$ cat config.mk
export PLATFORM = asap7
export DESIGN_NAME = layer_priority_compositor
export DESIGN_NICKNAME = d
export VERILOG_FILES = /design/src/rtl/layer_comp_pkg.sv /design/src/rtl/layer_blink_timer.sv /design/src/rtl/layer_priority_compositor.sv
export SDC_FILE = /design/constraint.sdc
export NUM_CORES = 1
export LEC_CHECK = 0
export BUFFER_PORTS_ARGS = -buffer_cell BUFx4_ASAP7_75t_R
export CORE_ASPECT_RATIO = 0.7
export CORE_UTILIZATION = 45
export CORNER = TC
export CTS_CLUSTER_DIAMETER = 15
export CTS_CLUSTER_SIZE = 10
export DETAILED_ROUTE_END_ITERATION = 16
export PLACE_DENSITY = 0.66
export SLEW_MARGIN = 40
export SYNTH_ARGS = -nofsm -noshare
export SYNTH_HDL_FRONTEND = slang
export SYNTH_SLANG_ARGS = --single-unit
export TNS_END_PERCENT = 10
$ cat constraint.sdc
# times in ps, capacitances in fF
create_clock -name clk -period 410 [get_ports clk]
set_clock_uncertainty 20 [all_clocks]
set_input_delay 82 -clock clk [delete_from_list [all_inputs] [get_ports clk]]
set_output_delay 82 -clock clk [all_outputs]
set_load 5 [all_outputs]
$ cat src/rtl/layer_comp_pkg.sv
// Shared types and defaults for the layer priority compositor.
package layer_comp_pkg;

  localparam int unsigned MAX_LAYERS = 16;

  // Index width for a layer count; never narrower than one bit.
  function automatic int unsigned layer_idx_w(input int unsigned n);
    return (n > 1) ? $clog2(n) : 1;
  endfunction

  localparam int unsigned LAYER_IDX_W = layer_idx_w(MAX_LAYERS);

  typedef logic [LAYER_IDX_W-1:0] layer_idx_t;
  typedef layer_idx_t prio_table_t [MAX_LAYERS];

  localparam logic [7:0] DEFAULT_TRANSPARENT = 8'hFF;
  localparam logic [7:0] DEFAULT_BACKGROUND  = 8'h00;

endpackage

$ cat src/rtl/layer_blink_timer.sv
// Frame counter and blink phase; phase toggles every BLINK_FRAMES startOfFrame pulses.
// Instantiated only when LAYER_BLINK_EN is defined.
module layer_blink_timer #(
  parameter int unsigned BLINK_FRAMES = 30
) (
  input  logic clk,
  input  logic resetN,
  input  logic sof,
  output logic phase
);

  localparam int unsigned CNT_W = (BLINK_FRAMES > 1) ? $clog2(BLINK_FRAMES) : 1;

  logic [CNT_W-1:0] frame_cnt;

  // Phase starts at 0 so blinking layers are visible first.
  always_ff @(posedge clk or negedge resetN) begin
    if (!resetN) begin
      frame_cnt <= '0;
      phase     <= 1'b0;
    end else if (sof) begin
      if (frame_cnt == CNT_W'(BLINK_FRAMES - 1)) begin
        frame_cnt <= '0;
        phase     <= ~phase;
      end else begin
        frame_cnt <= frame_cnt + CNT_W'(1);
      end
    end
  end

endmodule

$ cat src/rtl/layer_priority_compositor.sv
// N-layer pixel compositor: 2-stage pipeline, programmable frame-synchronous priority table.
// Optional layer blinking is enabled by defining LAYER_BLINK_EN.
module layer_priority_compositor
  import layer_comp_pkg::*;
#(
  parameter int unsigned       NUM_LAYERS   = 8,
  parameter int unsigned       RGB_W        = 8,
  parameter logic [RGB_W-1:0]  TRANSPARENT  = RGB_W'(DEFAULT_TRANSPARENT),
  parameter logic [RGB_W-1:0]  BACKGROUND   = RGB_W'(DEFAULT_BACKGROUND),
  parameter int unsigned       BLINK_FRAMES = 30,
  localparam int unsigned      IDX_W        = layer_idx_w(NUM_LAYERS)
) (
  input  logic                        clk,
  input  logic                        resetN,
  input  logic                        startOfFrame,
  input  logic [NUM_LAYERS-1:0]       layerRequest,
  input  logic [NUM_LAYERS*RGB_W-1:0] layerRGB,
  input  logic [NUM_LAYERS-1:0]       enableMask,
  input  logic                        prioWrEn,
  input  logic [IDX_W-1:0]            prioWrSlot,
  input  logic [IDX_W-1:0]            prioWrLayer,
`ifdef LAYER_BLINK_EN
  input  logic [NUM_LAYERS-1:0]       blinkMask,
`endif
  output logic                        outRequest,
  output logic [RGB_W-1:0]            outRGB,
  output logic [IDX_W-1:0]            outLayer
);

  typedef logic [IDX_W-1:0] idx_t;

  idx_t                  shadow_tbl [NUM_LAYERS];
  idx_t                  active_tbl [NUM_LAYERS];
  logic [NUM_LAYERS-1:0] blink_hide;
  logic [NUM_LAYERS-1:0] eff_c;
  logic [NUM_LAYERS-1:0] s1_eff;
  logic [RGB_W-1:0]      s1_rgb [NUM_LAYERS];
  logic                  win_found_c;
  idx_t                  win_idx_c;
  logic [RGB_W-1:0]      win_rgb_c;
  logic                  wr_ok_c;

`ifdef LAYER_BLINK_EN
  logic blink_phase;

  layer_blink_timer #(
    .BLINK_FRAMES(BLINK_FRAMES)
  ) u_blink_timer (
    .clk   (clk),
    .resetN(resetN),
    .sof   (startOfFrame),
    .phase (blink_phase)
  );

  assign blink_hide = blinkMask & {NUM_LAYERS{blink_phase}};
`else
  assign blink_hide = '0;
`endif

  assign wr_ok_c = prioWrEn
                 && (32'(prioWrSlot)  < NUM_LAYERS)
                 && (32'(prioWrLayer) < NUM_LAYERS);

  // Shadow takes writes; active copies the pre-edge shadow, so a same-cycle write waits a frame.
  always_ff @(posedge clk or negedge resetN) begin
    if (!resetN) begin
      for (int i = 0; i < NUM_LAYERS; i++) begin
        shadow_tbl[i] <= IDX_W'(i);
        active_tbl[i] <= IDX_W'(i);
      end
    end else begin
      if (wr_ok_c) begin
        shadow_tbl[prioWrSlot] <= prioWrLayer;
      end
      if (startOfFrame) begin
        for (int i = 0; i < NUM_LAYERS; i++) begin
          active_tbl[i] <= shadow_tbl[i];
        end
      end
    end
  end

  // Per-layer effective request.
  always_comb begin
    eff_c = '0;
    for (int i = 0; i < NUM_LAYERS; i++) begin
      eff_c[i] = layerRequest[i] & enableMask[i] & ~blink_hide[i]
               & (layerRGB[i*RGB_W +: RGB_W] != TRANSPARENT);
    end
  end

  always_ff @(posedge clk or negedge resetN) begin
    if (!resetN) begin
      s1_eff <= '0;
      for (int i = 0; i < NUM_LAYERS; i++) begin
        s1_rgb[i] <= '0;
      end
    end else begin
      s1_eff <= eff_c;
      for (int i = 0; i < NUM_LAYERS; i++) begin
        s1_rgb[i] <= layerRGB[i*RGB_W +: RGB_W];
      end
    end
  end

  // First slot of the active table whose layer is requesting wins.
  always_comb begin
    win_found_c = 1'b0;
    win_idx_c   = '0;
    win_rgb_c   = BACKGROUND;
    for (int s = 0; s < NUM_LAYERS; s++) begin
      if (!win_found_c && s1_eff[active_tbl[s]]) begin
        win_found_c = 1'b1;
        win_idx_c   = active_tbl[s];
        win_rgb_c   = s1_rgb[active_tbl[s]];
      end
    end
  end

  always_ff @(posedge clk or negedge resetN) begin
    if (!resetN) begin
      outRequest <= 1'b0;
      outRGB     <= BACKGROUND;
      outLayer   <= '0;
    end else begin
      outRequest <= win_found_c;
      outRGB     <= win_rgb_c;
      outLayer   <= win_idx_c;
    end
  end

endmodule

==> metrics.md, run 1 <==
| Metric | Value |
|---|---|
| DRT antenna net count | 0 |
| First-pass GRT wire length | 7110 um |
| H-tree Lvls | 4 |
| Most used DFF post-synth | DFFASRHQNx1 |
| Root buf cell | BUFx8 |
| Period minus WS final | 403 ps |
| Die Ht | 17.9 um |
| Ys async rst share | 1.00 |
| Dpl hpwl | 3640 um |
| Static Leakage | ~0.14 uW |
| Ranking of synthesized cells by area | DFFASRHQNx1 (31%), OA211x2 (19%), NAND2x1 (16%) |
| Reg2reg end | outRGB[4]$_DFF_PN0_ |
| Leading area contributor after synthesis | DFFASRHQNx1 |
| Sequential element share of the synthesized area | 0.309 |
| Worst R2R Path Depth | 7 |
| Initial drt markers | 478 |
| Post_cts resized | 0 |
| Setup Viol. Count Final | 0 |
| Reg-to-Reg Start | s1_eff[6]$_DFF_PN0_ |
| RSZ-0062 raised after global routing | false |
| Layout area overhead | 16.7% |
| Critical path type | reg2reg |
| First drt pass iteration count | 6 |
| M2 Wirelength | 1850 um |
| Crit end category | register |
| Pre-CTS setup slack | 22.8 ps |
| CTS tree | built |
| Gate Count Post-Synth | 1,343 |
| Final Hold Fails | 0 |
| CP Launch Type | register |
| Crit path arrival time | ~440 ps |
| Critical path startpoint | s1_eff[6]$_DFF_PN0_ |
| Ratio of cells with drive above 1 in the final layout | 0.381 |
| Slew margin rel. | 0.505 |
| Initial Util | 0.457 |
| Reg clk slew, reported paths | around 13 ps |
| Worst EP required | between 400 and 500 ps |
| Routed Wire Length | 4920 um |
| DRC Markers | 0 |
| Max FO, Critical Path | 11 |
| Yosys warns | 1 |
| Core footprint | 354 um^2 |
| Worst setup margin | ~7.0 ps |
| Via-per-instance ratio | ~8.6 |
| Maxcap violations | 0 |
| IO buf count | 101 |
| VDD IR max | 4170 uV |
| CTS Buffer Depth | 2 |
| M3 wire len | 2060 um |
| TritonCTS buffer count | 17 |
| Worst hold path class | in2async |
| Via count | 14,669 |
| Placer's final routability congestion estimate | 0.622 |
| I/O pin count | between 100 and 150 |
| Largest net degree at the start of global routing | between 60 and 70 |
| Slew Limit Fails | 0 |
| Total power | between 1500 and 2000 uW |
| Slew @ Worst Pin | 158 ps |
| Hold WS | 1.68 ps |
| Commonest cells post-synth | NAND2x1 (298), OA211x2 (261), DFFASRHQNx1 (132) |
| Fin crit share | 0.983 |
| M4 Wirelength | 904 um |
| Global route overflow | 0 |
| Yosys top cell area share | 0.309 |
| Pwr per Cell Area | 10,100 nW/um^2 |
| Unique cell type count in the Yosys netlist | 33 |
| Seq cells post-synth | 132 |
| CTS Sinks | 132 |
| Die area | 441 um^2 |
| Die Wd | approximately 25 um |
| N_diodes | 0 |
| Sum Neg Setup Slack | 0 ps |
| Fmax | 2480 MHz |
| Top-count cell post-synth | NAND2x1 |
| R2r setup slk | 7 ps |
| Site row count | 58 |
| Layout filler cell count | 1,927 |
| Layout net count | 1,676 |
| Syn_area_per_cell | 0.121 um^2 |
| Syn Std Cell Area | about 160 um^2 |
| Number of global-route vias before repair | 11,974 |
| GR Util All Layers | 0.131 |
| Clock Latency Late Sink | 83 ps |
| Status | completed |
| Wire length per cell | 2.87 um |
registers in the layout, indices dropped and copies added (netlist names):
| register | flops |
|---|---|
| outRGB | 8 |
| outLayer | 3 |
| shadow_tbl | 24 |
| active_tbl | 24 |
| outRequest | 1 |
| s1_rgb | 64 |
| s1_eff | 8 |
power breakdown:
group,leakage (uW),switching (uW),internal (uW)
clock network,0.0105,183,333
registers,0.0239,75.0,393
logic,0.108,461,471
cells by family (layout without fill, tap and decap cells):
kind of cell,after synthesis,in the layout,share of synthesized area
other,1,132,0.000270
DFF,132,132,0.309
AOI/OAI and AO/OA,459,459,0.310
and+or+nand+nor,528,528,0.292
buffers and inverters,223,348,0.0883
worst max-delay path by stage:
stage / to / slack, ps / depth (start not counted)
after global routing: outRGB[4]$_DFF_PN0_ / 3 / 7
after CTS: outRGB[4]$_DFF_PN0_ / 13 / 7
after global placement: outRGB[4]$_DFF_PN0_ / 23 / 7
after floorplan: outLayer[1]$_DFF_PN0_ / 66 / 8
final: outRGB[4]$_DFF_PN0_ / 7 / 7
after detailed placement: outRGB[6]$_DFF_PN0_ / 23 / 7
metrics by stage:
stage,cell area (um^2),cells,util
after detailed placement,176,1612,0.497
after floorplan,168,1474,-
after CTS,188,1712,0.531
after global routing,189,1715,0.533
final,189,1715,0.533
after global placement,176,1612,0.497
layout make-up:
| class | instances | area [um^2] | share of cell area |
|---|---|---|---|
| timing repair buffer | 216 | 20.7 | 0.110 |
| inverter | 100 | 4.49 | 0.0238 |
| clock inverter | 6 | 0.510 | 0.00270 |
| tap | 116 | 3.38 | 0.0179 |
| sequential | 132 | 50.0 | 0.265 |
| tie | 132 | 5.77 | 0.0305 |
| clock buffer | 26 | 6.50 | 0.0344 |
| multi-input combinational | 987 | 97.6 | 0.516 |
placed cells by master, fill, tap and decap left out, types with 3 or more instances in the layout:
cell type,synthesis,routed
AND2x2,21,21
AND3x1,39,39
AND4x1,15,15
AND5x1,8,8
AO21x1,91,91
AO221x1,5,5
AO22x1,10,10
AO32x1,10,10
AOI21x1,5,5
AOI22x1,3,3
BUFx10,0,3
BUFx16f,0,18
BUFx2,91,72
BUFx3,24,37
BUFx4,0,101
BUFx6f,5,5
BUFx8,0,5
DFFASRHQNx1,132,132
INVx1,96,96
INVx3,2,5
NAND2x1,298,298
NOR2x1,50,50
OA211x2,261,261
OA21x2,72,72
OR3x1,66,66
OR4x1,24,24
TIEHIx1,1,132
timing repair:
action                                 4_1_cts  5_1_grt
endpoints found under the hold margin       66        0
setup buffers                                0        1
hold buffers                                68        0
setup endpoints to repair                    0        1
metal layers:
metal,share of wire,vias to the layer above,GRT usage
M1,-,5151,-
M3,0.42,1583,0.221
M7,0,-,0
M4,0.18,137,0.0638
M2,0.38,7794,0.341
M6,0.00020,0,0
M5,0.022,4,0.0235
worst max-delay path: stages, from the launching register on:
cell and delay, ps:
DFFASRHQNx1 96, NAND2x1 15, OA211x2 44, AOI21x1 22, AND4x2 51, AND4x1 66, AO22x1 43, OR4x2 20
No activity file was read; power rests on OpenSTA's default activity.
==> run 2: changes to the inputs <==
--- a/config.mk
+++ b/config.mk
@@ -7,12 +7,12 @@
 export LEC_CHECK = 0
 export BUFFER_PORTS_ARGS = -buffer_cell BUFx4_ASAP7_75t_R
 export CORE_ASPECT_RATIO = 0.7
-export CORE_UTILIZATION = 45
+export CORE_UTILIZATION = 35
 export CORNER = TC
 export CTS_CLUSTER_DIAMETER = 15
 export CTS_CLUSTER_SIZE = 10
 export DETAILED_ROUTE_END_ITERATION = 16
-export PLACE_DENSITY = 0.66
+export PLACE_DENSITY = 0.54
 export SLEW_MARGIN = 40
 export SYNTH_ARGS = -nofsm -noshare
 export SYNTH_HDL_FRONTEND = slang
==> run 2 against run 1 <==
Effect of this change:
- via count fell by 0.27%
- setup slack improved by 1.2 ps
- global-route usage fell by 2.2 points
- sequential share of layout area fell by 0.57 points
- combinational power barely moved
==> metrics.md, run 2 (synthesis gave the netlist of run 1 again) <==
| Metric | Value |
|---|---|
| Status | completed |
| CTS tree | built |
| Fin crit share | 0.980 |
| Internal | 1170 uW |
| Sequential power share | 0.246 |
| RSZ-0062 raised after global routing | false |
| Clock Latency Late Sink | 84 ps |
| First drt pass iteration count | 4 |
| Maxcap violations | 0 |
| Wire length per cell | 2.90 um |
| CTS Sinks | around 130 |
| Largest registers | s1_rgb: 64 flops, active_tbl: 24 flops, shadow_tbl: 24 flops |
| M3 wire len | 2020 um |
| Initial Util | 0.354 |
| Reg clk slew, reported paths | 15 ps |
| Sum Neg Setup Slack | 0 ps |
| Hold WS | 4.06 ps |
| H-tree Lvls | 4 |
| Ratio of cells with drive above 1 in the final layout | 0.389 |
| Layout filler cell count | 2,410 |
| Pwr per Cell Area | 9970 nW/um^2 |
| Crit end category | register |
| Largest Register | s1_rgb |
| Slew margin rel. | 0.582 |
| Layout area overhead | 19.2% |
| Period minus WS final | 402 ps |
| Max FFs per register | 64 |
| DRT antenna net count | 0 |
| Core footprint | 457 um^2 |
| Worst setup margin | 8.25 ps |
| Initial drt markers | between 400 and 500 |
| Multi-input logic area | 97.6 um^2 |
| N_diodes | 0 |
| IO buf count | 101 |
| VDD IR max | between 3000 and 4000 uV |
| Worst EP required | 449 ps |
| Static Leakage | 0.145 uW |
| Die Ht | roughly 20 um |
| M4 Wirelength | around 790 um |
| DRC Markers | 0 |
| Commonest non-fill, non-tap cell in the layout | NAND2x1 |
| Slew Limit Fails | 0 |
| Switching Share | 0.391 |
| Slew @ Worst Pin | 134 ps |
| M2 Wirelength | 2240 um |
| Setup Viol. Count Final | 0 |
| Pre-CTS setup slack | 18.1 ps |
| Layout net count | 1,694 |
| Die Wd | 27.7 um |
| Placer's final routability congestion estimate | 0.627 |
| Fmax | 2490 MHz |
| Switching pwr | 753 uW |
| Via count | between 10,000 and 15,000 |
| Global route overflow | 0 |
| Logic pwr share | 0.485 |
| Worst hold path class | in2async |
| Most used cells in the layout excluding fill and tap cells | NAND2x1 (298), OA211x2 (261), DFFASRHQNx1 (132), TIEHIx1 (132), BUFx4 (101) |
| CTS Buffer Depth | 2 |
| Critical path type | reg2reg |
| I/O pin count | 102 |
| Reg area | 50.0 um^2 |
| CP Launch Type | register |
| Via-per-instance ratio | 8.21 |
| Die area | 554 um^2 |
| Crit path arrival time | 440 ps |
| Largest net degree at the start of global routing | 70 |
| Routed Wire Length | roughly 5200 um |
| Max FO, Critical Path | 11 |
| Dpl hpwl | 3940 um |
| First-pass GRT wire length | about 7400 um |
| TritonCTS buffer count | 17 |
| GR Util All Layers | 0.109 |
| Root buf cell | BUFx8 |
| Final Hold Fails | 0 |
| Number of global-route vias before repair | 11,885 |
| Clock power frac | 0.269 |
| Site row count | 66 |
## run 2: final timing paths
path	start	slack [ps]	depth (start not counted)	end
worst max-delay path	s1_eff[3]$_DFF_PN0_	8	7	outLayer[0]$_DFF_PN0_
worst min-delay path	resetN	4	2	shadow_tbl[7]$_DFFE_PN0P_
worst max register to register	s1_eff[3]$_DFF_PN0_	8	7	outLayer[0]$_DFF_PN0_
worst min register to register	shadow_tbl[10]$_DFFE_PN0P_	47	2	active_tbl[10]$_DFFE_PN0P_
max in group asynchronous	resetN	265	3	active_tbl[18]$_DFFE_PN1P_
min in group clk	layerRGB[36]	5	2	s1_rgb[28]$_DFF_PN0_
## run 2: timing repair
item	4_1_cts	5_1_grt
endpoints found under the setup margin	0	11
setup buffers	0	2
gates resized for setup	0	1
hold buffers	75	3
endpoints found under the hold margin	67	3
## run 2: layout make-up
cell class,instances,share of cell area
multi-input combinational,987,0.505
sequential,132,0.259
timing repair buffer,234,0.117
tie,132,0.0299
clock buffer,18,0.0285
tap,166,0.0251
inverter,100,0.0233
clock inverter,14,0.0117
## run 2: power groups by stage
stage | Sequential (uW) | Clock, uW | Combinational, uW
2_1_floorplan | 433 | 0 | 786
3_3_place_gp | 482 | 0 | 895
3_5_place_dp | 481 | 0 | 895
4_1_cts | 475 | 525 | 909
5_1_grt | 478 | 538 | 966
6_report | 473 | 518 | 933
## run 2: layer usage
metal  track usage  share of wire  vias to the layer above
M7               0              0                        -
M6               0              0                        0
M5          0.0205          0.021                        0
M4          0.0557           0.15                       84
M3           0.170           0.39                     1253
M2           0.299           0.43                     8106
M1               -              -                     5187
## run 2: worst max-delay path, stage by stage, from the launching register on
cell and delay, ps:
DFFASRHQNx1 79, INVx1 36, OA211x2 42, OR3x1 38, AOI211x1 37, AND4x2 61, AO22x1 41, OR3x1 23
## run 2: through the flow
step / cells / util / power, uW / instance area, um^2
global placement: 1667 / 0.389 / 1380 / 178
CTS: 1774 / 0.418 / 1910 / 191
finish: 1783 / 0.423 / 1920 / 193
global route: 1783 / 0.423 / 1980 / 193
floorplan: 1474 / - / 1220 / 168
detailed placement: 1667 / 0.389 / 1380 / 178
==> run 3: changes to the inputs <==
--- a/config.mk
+++ b/config.mk
@@ -13,6 +13,7 @@
 export CTS_CLUSTER_SIZE = 10
 export DETAILED_ROUTE_END_ITERATION = 16
 export PLACE_DENSITY = 0.54
+export RECOVER_POWER = 50
 export SLEW_MARGIN = 40
 export SYNTH_ARGS = -nofsm -noshare
 export SYNTH_HDL_FRONTEND = slang
==> run 3 against run 2 <==
Effect of this change:
- wire length rose by 0.12%
- setup slack got worse by 0.19 ps
- sequential power hardly changed
- fmax barely moved
- critical endpoint unchanged
- largest cell class unchanged
- highest routed layer unchanged
==> metrics.md, run 3 (synthesis gave the netlist of run 1 again) <==
| Metric | Value |
|---|---|
| Status | completed |
| N_diodes | 0 |
| IO buf count | 101 |
| Slew Limit Fails | 0 |
| Reg-to-Reg Start | s1_eff[3]$_DFF_PN0_ |
| Maxcap violations | 0 |
| Largest registers | s1_rgb: 64 flops, active_tbl: 24 flops, shadow_tbl: 24 flops |
| CTS Buffer Depth | 2 |
| I/O pin count | 102 |
| Setup Viol. Count Final | 0 |
| Worst EP required | 449 ps |
| TritonCTS buffer count | 17 |
| Final Hold Fails | 0 |
| VDD IR max | 3800 uV |
| DRC Markers | 0 |
| First-pass GRT wire length | 7400 um |
| CP cell instances | INVx1, OA211x2, OR3x1, AOI211x1, AND4x2, AO22x1, OR3x1 |
| DRT antenna net count | 0 |
| Hold-critical path depth | 2 |
| Worst R2R Path Depth | 7 |
| Highest cell delay on the worst timing path | 80 ps |
| Max FFs per register | 64 |
| Layout net count | around 1,700 |
| Placer's final routability congestion estimate | 0.627 |
| Number of global-route vias before repair | 11,885 |
| Dpl cells | between 1,500 and 2,000 |
| Layout area overhead | 18.7% |
| Initial drt markers | 515 |
| CP max-delay cell | DFFASRHQNx1 |
| Commonest non-fill, non-tap cell in the layout | NAND2x1 |
| Wire length per cell | 2.90 um |
| Site row count | 66 |
| Fmax | ~2500 MHz |
| Min-delay src | layerRGB[32] |
| Reg2reg end | outLayer[0]$_DFF_PN0_ |
| Slew margin rel. | 0.289 |
| Slew @ Worst Pin | 227 ps |
| Crit path arrival time | 441 ps |
| R2r setup slk | ~8 ps |
| CTS Sinks | between 100 and 150 |
| Crit end category | register |
| Via count | 14,712 |
| Total power | roughly 1900 uW |
| Reg clk slew, reported paths | 15 ps |
| Most numerous cell on the critical path | OR3x1 |
| Most used cells in the layout excluding fill and tap cells | NAND2x1 (298), OA211x2 (261), DFFASRHQNx1 (132), TIEHIx1 (132), BUFx4 (101) |
| GR Util All Layers | 0.109 |
| Area after DPL | 178 um^2 |
| Largest Register | s1_rgb |
| Routed Wire Length | a little over 5000 um |
| Die area | 554 um^2 |
| Max FO, Critical Path | 11 |
| H-tree Lvls | 4 |
| Die Wd | 27.7 um |
| CTS tree | built |
| Sum Neg Setup Slack | 0 ps |
| Critical path type | reg2reg |
| Root buf cell | BUFx8 |
| Static Leakage | 0.143 uW |
| First drt pass iteration count | 5 |
| Core footprint | 457 um^2 |
| Final core utilization | 0.421 |
| Via-per-instance ratio | 8.25 |
| Worst hold path class | in2reg |
| Fin crit share | 0.980 |
| Pwr per Cell Area | 10,000 nW/um^2 |
| Die Ht | 20.0 um |
| Post-Layout Cell Count | 1,783 |
| Design area | 192 um^2 |
| Clock Latency Late Sink | 85 ps |
| Ratio of cells with drive above 1 in the final layout | 0.389 |
| Largest net degree at the start of global routing | 70 |
| Hold EP | s1_rgb[24]$_DFF_PN0_ |
| Period minus WS final | 402 ps |
| Initial Util | 0.354 |
| Global route overflow | 0 |
| CP Launch Type | register |
| Dpl hpwl | 3940 um |
| RSZ-0062 raised after global routing | false |
## run 3: changes by cell type in the layout (fill, tap and decap cells not counted)
cell,change
BUFx2,+4
BUFx24,-2
BUFx6f,-2
## run 3: worst max path at each step
stage	startpoint	to	slack [ps]
2_1_floorplan	active_tbl[20]$_DFFE_PN0P_	outLayer[1]$_DFF_PN0_	66
3_3_place_gp	s1_eff[6]$_DFF_PN0_	outRGB[4]$_DFF_PN0_	19
3_5_place_dp	s1_eff[6]$_DFF_PN0_	outLayer[0]$_DFF_PN0_	18
4_1_cts	active_tbl[18]$_DFFE_PN1P_	outLayer[0]$_DFF_PN0_	5
5_1_grt	active_tbl[15]$_DFFE_PN0P_	outRGB[4]$_DFF_PN0_	3
6_report	s1_eff[3]$_DFF_PN0_	outLayer[0]$_DFF_PN0_	8
## run 3: per-stage QoR
step	setup WS, ps	hold WS [ps]
6_report	8.05	4.70
5_1_grt	2.61	0.411
4_1_cts	5.18	0.0269
3_5_place_dp	18.1	52.6
3_3_place_gp	19.2	52.5
2_1_floorplan	65.5	35.3
## run 3: critical path: cells and delay by family (launching register included)
kind | cells | cell delay (ps)
flops | 1 | 80
compound gates | 3 | 120
buf+inv | 1 | 36
simple gates | 3 | 121
## run 3: cell type report
cell class | count | area, um^2
fillers | 2415 | 265
multi-input cells | 987 | 97.6
well taps | 166 | 4.84
flip-flops and latches | 132 | 50.0
inverters | 100 | 4.49
clock buffers | 18 | 5.51
clock inverters | 14 | 2.26
repair buffers | 234 | 21.7
tie cells | 132 | 5.77
## run 3: what timing repair did
action | 4_1_cts | 5_1_grt
hold buffers | 75 | 3
endpoints found under the hold margin | 67 | 3
setup buffers | 0 | 2
gates resized for setup | 0 | 1
endpoints found under the setup margin | 0 | 11
## run 3: where the power goes
| part | switching [uW] | leakage [uW] | total, uW | internal, uW |
|---|---|---|---|---|
| Combinational | 460 | 0.109 | 931 | 471 |
| Clock | 212 | 0.0105 | 518 | 306 |
| Sequential | 81.0 | 0.0239 | 474 | 393 |
| Total | 754 | 0.143 | 1920 | 1170 |
## run 3: metal layers
layer,vias to the layer above,wire length (um),track usage
M7,-,0,0
M6,0,0,0
M3,1273,2020,0.170
M1,5187,-,-
M2,8164,2240,0.299
M4,88,798,0.0557
M5,0,108,0.0205
